[src/rtl/metronome_beat_sequencer_if.sv]
// metronome_beat_sequencer_if: control inputs and beat/tempo outputs of the metronome sequencer
interface metronome_beat_sequencer_if;
  logic       run;
  logic       btn_up_n;
  logic       btn_dn_n;
  logic       beat_tick;
  logic [3:0] beat_num;
  logic       accent;
  logic       beep_en;
  logic [7:0] bpm;
  modport master (output run, btn_up_n, btn_dn_n, input beat_tick, beat_num, accent, beep_en, bpm);
  modport slave (input run, btn_up_n, btn_dn_n, output beat_tick, beat_num, accent, beep_en, bpm);
endinterface

[src/rtl/metronome_beat_sequencer.sv]
// metronome_beat_sequencer: debounced tempo buttons, drift-free phase accumulator and beat/accent/beep outputs
module metronome_beat_sequencer #(
  parameter int CLK_HZ          = 27000000,
  parameter int BPM_MIN         = 40,
  parameter int BPM_MAX         = 240,
  parameter int BPM_RESET       = 60,
  parameter int BPM_STEP        = 4,
  parameter int BEATS_PER_BAR   = 8,
  parameter int ACCENT_EVERY    = 4,
  parameter int DEBOUNCE_CYCLES = 270000,
  parameter int BEEP_CYCLES     = 5400000
) (
  input logic clk,
  input logic rst_n,
  metronome_beat_sequencer_if.slave bus
);
  localparam logic [31:0] LIMIT = 32'(64'(CLK_HZ) * 60);
  localparam int DW = $clog2(DEBOUNCE_CYCLES + 1);
  localparam int BW = $clog2(BEEP_CYCLES + 1);
  localparam int AW = $clog2(ACCENT_EVERY + 1);
  logic [1:0] raw, ev;
  assign raw = {bus.btn_dn_n, bus.btn_up_n};
  // ev[b] pulses once when button b's accepted level falls from released to pressed
  for (genvar g = 0; g < 2; g++) begin : g_db
    logic s1, s2, st, e;
    logic [DW-1:0] cnt;
    always_ff @(posedge clk or negedge rst_n)
      if (!rst_n) begin
        s1 <= 1'b1;
        s2 <= 1'b1;
        st <= 1'b1;
        e <= 1'b0;
        cnt <= '0;
      end else begin
        s1 <= raw[g];
        s2 <= s1;
        e <= 1'b0;
        if (s2 == st) cnt <= '0;
        else if (cnt == DW'(DEBOUNCE_CYCLES - 1)) begin
          cnt <= '0;
          st <= s2;
          e <= ~s2;
        end else cnt <= cnt + 1'b1;
      end
    assign ev[g] = e;
  end
  logic [7:0] bpm, up_n, dn_n;
  logic [8:0] up_v;
  always_comb begin
    up_v = {1'b0, bpm} + 9'(BPM_STEP);
    up_n = (up_v > 9'(BPM_MAX)) ? 8'(BPM_MAX) : up_v[7:0];
    dn_n = (bpm < 8'(BPM_MIN + BPM_STEP)) ? 8'(BPM_MIN) : bpm - 8'(BPM_STEP);
  end
  always_ff @(posedge clk or negedge rst_n)
    if (!rst_n) bpm <= 8'(BPM_RESET);
    else bpm <= (ev == 2'b01) ? up_n : (ev == 2'b10) ? dn_n : bpm;
  logic [31:0] acc, acc_n;
  logic [32:0] sum;
  logic run_q, start, hit, fire, first, tick, acc_flag;
  logic [3:0] num;
  logic [AW-1:0] acnt, acnt_n;
  logic [BW-1:0] beep_cnt;
  always_comb begin
    start = bus.run & ~run_q;
    sum = {1'b0, acc} + {25'b0, bpm};
    hit = sum >= {1'b0, LIMIT};
    acc_n = start ? '0 : hit ? 32'(sum - {1'b0, LIMIT}) : sum[31:0];
    fire = start | (bus.run & hit);
    first = start | (num == 4'(BEATS_PER_BAR));
    acnt_n = (first || acnt == AW'(ACCENT_EVERY - 1)) ? '0 : acnt + 1'b1;
  end
  always_ff @(posedge clk or negedge rst_n)
    if (!rst_n) begin
      run_q <= 1'b0;
      tick <= 1'b0;
      acc <= '0;
      num <= 4'd1;
      acc_flag <= 1'b0;
      acnt <= '0;
      beep_cnt <= '0;
    end else begin
      run_q <= bus.run;
      tick <= fire;
      if (!bus.run) begin
        acc <= '0;
        num <= 4'd1;
        acc_flag <= 1'b0;
        acnt <= '0;
        beep_cnt <= '0;
      end else begin
        acc <= acc_n;
        beep_cnt <= fire ? BW'(BEEP_CYCLES) : (beep_cnt != '0) ? beep_cnt - 1'b1 : '0;
        if (fire) begin
          num <= first ? 4'd1 : num + 4'd1;
          acnt <= acnt_n;
          acc_flag <= acnt_n == '0;
        end
      end
    end
  assign bus.beat_tick = tick;
  assign bus.beat_num = num;
  assign bus.accent = acc_flag;
  assign bus.beep_en = beep_cnt != '0;
  assign bus.bpm = bpm;
endmodule

[src/flat_wrapper.sv]
// flat-port wrapper written by rule: the top's interface ports become plain ports
module metronome_beat_sequencer_flat 
#(
  parameter int CLK_HZ          = 27000000,
  parameter int BPM_MIN         = 40,
  parameter int BPM_MAX         = 240,
  parameter int BPM_RESET       = 60,
  parameter int BPM_STEP        = 4,
  parameter int BEATS_PER_BAR   = 8,
  parameter int ACCENT_EVERY    = 4,
  parameter int DEBOUNCE_CYCLES = 270000,
  parameter int BEEP_CYCLES     = 5400000
)
  (clk, rst_n, bus_run, bus_btn_up_n, bus_btn_dn_n, bus_beat_tick, bus_beat_num, bus_accent, bus_beep_en, bus_bpm);
  metronome_beat_sequencer_if bus_i ();
  input logic clk;
  input logic rst_n;
  input wire logic [$bits(bus_i.run)-1:0] bus_run;
  input wire logic [$bits(bus_i.btn_up_n)-1:0] bus_btn_up_n;
  input wire logic [$bits(bus_i.btn_dn_n)-1:0] bus_btn_dn_n;
  output wire logic [$bits(bus_i.beat_tick)-1:0] bus_beat_tick;
  output wire logic [$bits(bus_i.beat_num)-1:0] bus_beat_num;
  output wire logic [$bits(bus_i.accent)-1:0] bus_accent;
  output wire logic [$bits(bus_i.beep_en)-1:0] bus_beep_en;
  output wire logic [$bits(bus_i.bpm)-1:0] bus_bpm;
  assign bus_i.run = bus_run;
  assign bus_i.btn_up_n = bus_btn_up_n;
  assign bus_i.btn_dn_n = bus_btn_dn_n;
  assign bus_beat_tick = bus_i.beat_tick;
  assign bus_beat_num = bus_i.beat_num;
  assign bus_accent = bus_i.accent;
  assign bus_beep_en = bus_i.beep_en;
  assign bus_bpm = bus_i.bpm;
  metronome_beat_sequencer #(.CLK_HZ(CLK_HZ), .BPM_MIN(BPM_MIN), .BPM_MAX(BPM_MAX), .BPM_RESET(BPM_RESET), .BPM_STEP(BPM_STEP), .BEATS_PER_BAR(BEATS_PER_BAR), .ACCENT_EVERY(ACCENT_EVERY), .DEBOUNCE_CYCLES(DEBOUNCE_CYCLES), .BEEP_CYCLES(BEEP_CYCLES)) u_core (.clk(clk), .rst_n(rst_n), .bus(bus_i));
endmodule
[config.mk]
export PLATFORM = asap7
export DESIGN_NAME = metronome_beat_sequencer_flat
export DESIGN_NICKNAME = d
export VERILOG_FILES = /design/src/rtl/metronome_beat_sequencer_if.sv /design/src/rtl/metronome_beat_sequencer.sv /design/src/flat_wrapper.sv
export SDC_FILE = /design/constraint.sdc
export NUM_CORES = 1
export LEC_CHECK = 0
export ABC_AREA = 1
export ABC_CLOCK_PERIOD_IN_PS = 490
export BUFFER_PORTS_ARGS = -buffer_cell BUFx3_ASAP7_75t_R
export CAP_MARGIN = 20
export CORE_ASPECT_RATIO = 0.5
export CORE_MARGIN = 3
export CORE_UTILIZATION = 40
export CORNER = BC
export DETAILED_ROUTE_END_ITERATION = 10
export GPL_ROUTABILITY_DRIVEN = 0
export PLACE_DENSITY_LB_ADDON = 0.15
export SYNTH_ARGS = -nofsm -noshare
export SYNTH_HDL_FRONTEND = slang
export SYNTH_SLANG_ARGS = --single-unit
[constraint.sdc]
# times in ps, capacitances in fF
create_clock -name clk -period 490 [get_ports clk]
set_input_delay 0 -clock clk [delete_from_list [all_inputs] [get_ports clk]]
set_output_delay 0 -clock clk [all_outputs]
set_load 2 [all_outputs]
==> results.md <==
- Logic gate share of total power: under 10%
- Vias in the first global route: approximately 7,000
- IO Pins: 20
- DR vias/cell: roughly 6.7
- P&R area growth vs syn: 14.2%
- Routed length per instance: 1.84 um
- Sw frac: between 20% and 30%
- Status: finished, final reports clean
- Ys flop type: DFFASRHQNx1
- Critical path class: reg2reg
- Die footprint: approximately 540 um^2
- CTS clk-pin slew, worst paths: just over 10 ps
- Async set or reset register ratio after synthesis: between 90% and 100%
- Psw: 0.000244 W
- Post-CTS Hold Buffers: 23
- Count of cell types in the netlist: 38
- Total gr overflow: 0
- CP Launch Type: flop
- Die X: around 30 um
- Post_cts resized: 0
- Row Count: 43
- Post-synth top area cell: DFFASRHQNx1
- Setup Fix Bufs, Post-CTS: 0
- Worst vdd ir: ~3.5 mV
- Cts bufs inserted: 17
- Worst endpoint required time: between 500 and 600 ps
- Setup-failing EPs final: 0
- Syn Inst Count: a little under 900
- PwrDens: between 6000 and 7000 nW/um^2
- Max-cap violations: 0
- Post-synthesis register bit count: 114
- Commonest cells post-synth: INVx1, DFFASRHQNx1, NOR2x1, NAND2x1, AOI21x1
- Peak Freq: 2340 MHz
- Final Cell Area: approximately 130 um^2
- H-Tree Depth: 4
- Die Y: approximately 18 um
- Post-synthesis compound-gate area fraction: about 17%
- HP Class: in2async
- Hpwl dp: approximately 1600 um
- Largest net degree at the start of global routing: 73
- Port Buf Inserts: 17
- CP endpoint kind: flop
- Sequential element share of the synthesized area: between 30 and 40%
- DRT Pass-1 Iters: 3
- Clock buffer depth: 2
- Largest family of logic cells by synthesized area: simple AND/OR/NAND/NOR gates
- Core Area: ~280 um^2
- Unrepaired setup endpoints after global routing: no
- Simple-gate portion of the synthesized area: between 30% and 40%
- First-pass GRT wire length: roughly 3400 um
- Share of cells above drive strength 1: around a fifth
- Clock Latency Late Sink: 61 ps
- Clock sink count: 114
- CTS tree: done
- Internal power: around 0.00063 W
- Clock group share of total power: roughly 66%
- Final #Nets: ~1,000
- Post-DP Area: ~120 um^2
- Initial Util: roughly 41%
- Slew Viols, Final: 0
- Final clock skew: roughly 7.0 ps
- Routed Antenna Nets: 0
- Top-count cell post-synth: INVx1
- Clock root buffer: BUFx8
- Slew @ Worst Pin: 122 ps
- DRC: 0
- Fin Setup TNS: 0 ps
- Global Route Usage Sum: roughly 4.8%
- Routed wire length: 2060 um
- DR vias: ~7,500
- Mean Syn Cell Area: 0.132 um^2
- Setup ws final: approximately 62 ps
- Post-route insts no fill: 1,122
- Adder-Cell Fraction of Synth Area: 0%
- Arr. time, crit path: between 400 and 500 ps
- Yosys warning count: 1
- Final hold slack: 8.04 ps
- Crit path max fanout: 17
- Top cells by area, synth: DFFASRHQNx1, NOR2x1, NAND2x1
- Xor/xnor share of the synthesized area: 5.05%
- Rel. slew slack: between 60 and 70%
- Initial drt markers: 139
- Synth top area share: between 30% and 40%
- Final period util: between 80% and 90%
- Placement Setup Slack: around 72 ps
- Netlist Area Pre-Place: around 110 um^2
- Antenna cells: 0
- P_leak: 67.7 nW
- Final Hold Fails: 0
- Flop pwr share: 25.5%
- Post-route minimum period: roughly 430 ps
- Dpl cells: between 1,000 and 1,500
==> per-stage QoR <==
step | utilization (%) | power [W]
final | 47.1 | 0.000873
after global routing | 47.1 | 0.000900
after CTS | 47.1 | 0.000882
after floorplan | - | 0.000284
after global placement | 43.9 | 0.000297
after detailed placement | 43.9 | 0.000298
==> per-layer routing <==
layer | up-vias | GRT usage [%] | wire length (um)
M5 | 0 | 1.07 | 32
M4 | 38 | 1.44 | 98
M1 | 2966 | - | -
M6 | 0 | 0 | 0
M3 | 181 | 9.79 | 1050
M2 | 4337 | 11.1 | 885
M7 | - | 0 | 0
==> power groups by stage <==
stage	Combinational [W]	Sequential [W]	Clock, W
2_1_floorplan	0.0000579	0.000226	0
3_3_place_gp	0.0000704	0.000227	0
3_5_place_dp	0.0000709	0.000227	0
4_1_cts	0.0000750	0.000223	0.000584
5_1_grt	0.0000793	0.000223	0.000598
6_report	0.0000747	0.000223	0.000575
==> layout make-up <==
cell class | count | area (um^2)
fill | 1478 | 147
multi-input combinational | 590 | 62.7
sequential | 114 | 43.2
clock buffer | 23 | 6.47
inverter | 140 | 6.21
tie | 116 | 5.07
timing repair buffer | 44 | 3.57
tap | 86 | 2.51
clock inverter | 9 | 0.802
==> worst max-delay path: stages (launching register included) <==
cell         delay (ps)
DFFASRHQNx1          68
NOR2x1               28
AOI21x1              26
OAI21x1              21
NAND3x1              30
AOI21x1              24
NOR3x1               23
NAND2x2              14
INVx2                 8
NAND2x1              10
NOR2x2               10
NOR2x2               14
NAND2x2              35
INVx5                21
NAND3x2              49
NOR2x1               19
==> cell families after synthesis <==
group,count (synthesis)
simple gates,375
compound gates,179
buf+inv,161
flops,114
xor+xnor,36
other cells,2
==> sequential cells by signal, indices dropped and copies added (netlist names) <==
register              count
u_core.beep_cnt          23
u_core.g_db.st            2
u_core.bus.bpm            6
u_core.g_db.s2            2
u_core.bus.accent         1
u_core.bus.beat_tick      1
u_core.g_db.e             2
u_core.run_q              1
u_core.acc               30
u_core.g_db.s1            2
u_core.g_db.cnt          38
u_core.acnt               2
u_core.bus.beat_num       4
==> cell usage in the layout (no fill, tap or decap), types with 4 or more instances in the layout <==
cell and instances:
BUFx8 5, BUFx16f 16, NOR2x1 114, BUFx2 23, DFFASRHQNx1 114, INVx5 5, AOI21x1 57, AND2x2 46
BUFx3 20, NAND2x1 86, NOR2x2 13, OR4x1 7, AND3x1 47, NAND3x1 19, OAI21x1 43, AO21x1 35
OA21x2 28, TIEHIx1 114, NAND2x2 9, AO221x1 4, XNOR2x2 9, NOR3x1 16, XOR2x2 27, AND4x1 6
OR2x2 6, INVx1 137
==> final timing paths <==
kind	startpoint	endpoint	slack [ps]	depth (start not counted)
max	u_core.bus.bpm[5]	u_core.beep_cnt[21]	62	15
min	rst_n	u_core.acc[14]	8	6
max reg2reg	u_core.bus.bpm[5]	u_core.beep_cnt[21]	62	15
min reg2reg	u_core.g_db[0].s1	u_core.g_db[0].s2	30	1
max in group asynchronous	rst_n	u_core.bus.beat_num[0]	394	7
min in group clk	bus_btn_dn_n	u_core.g_db[1].s1	8	7
(Power assumes the default switching activity.)
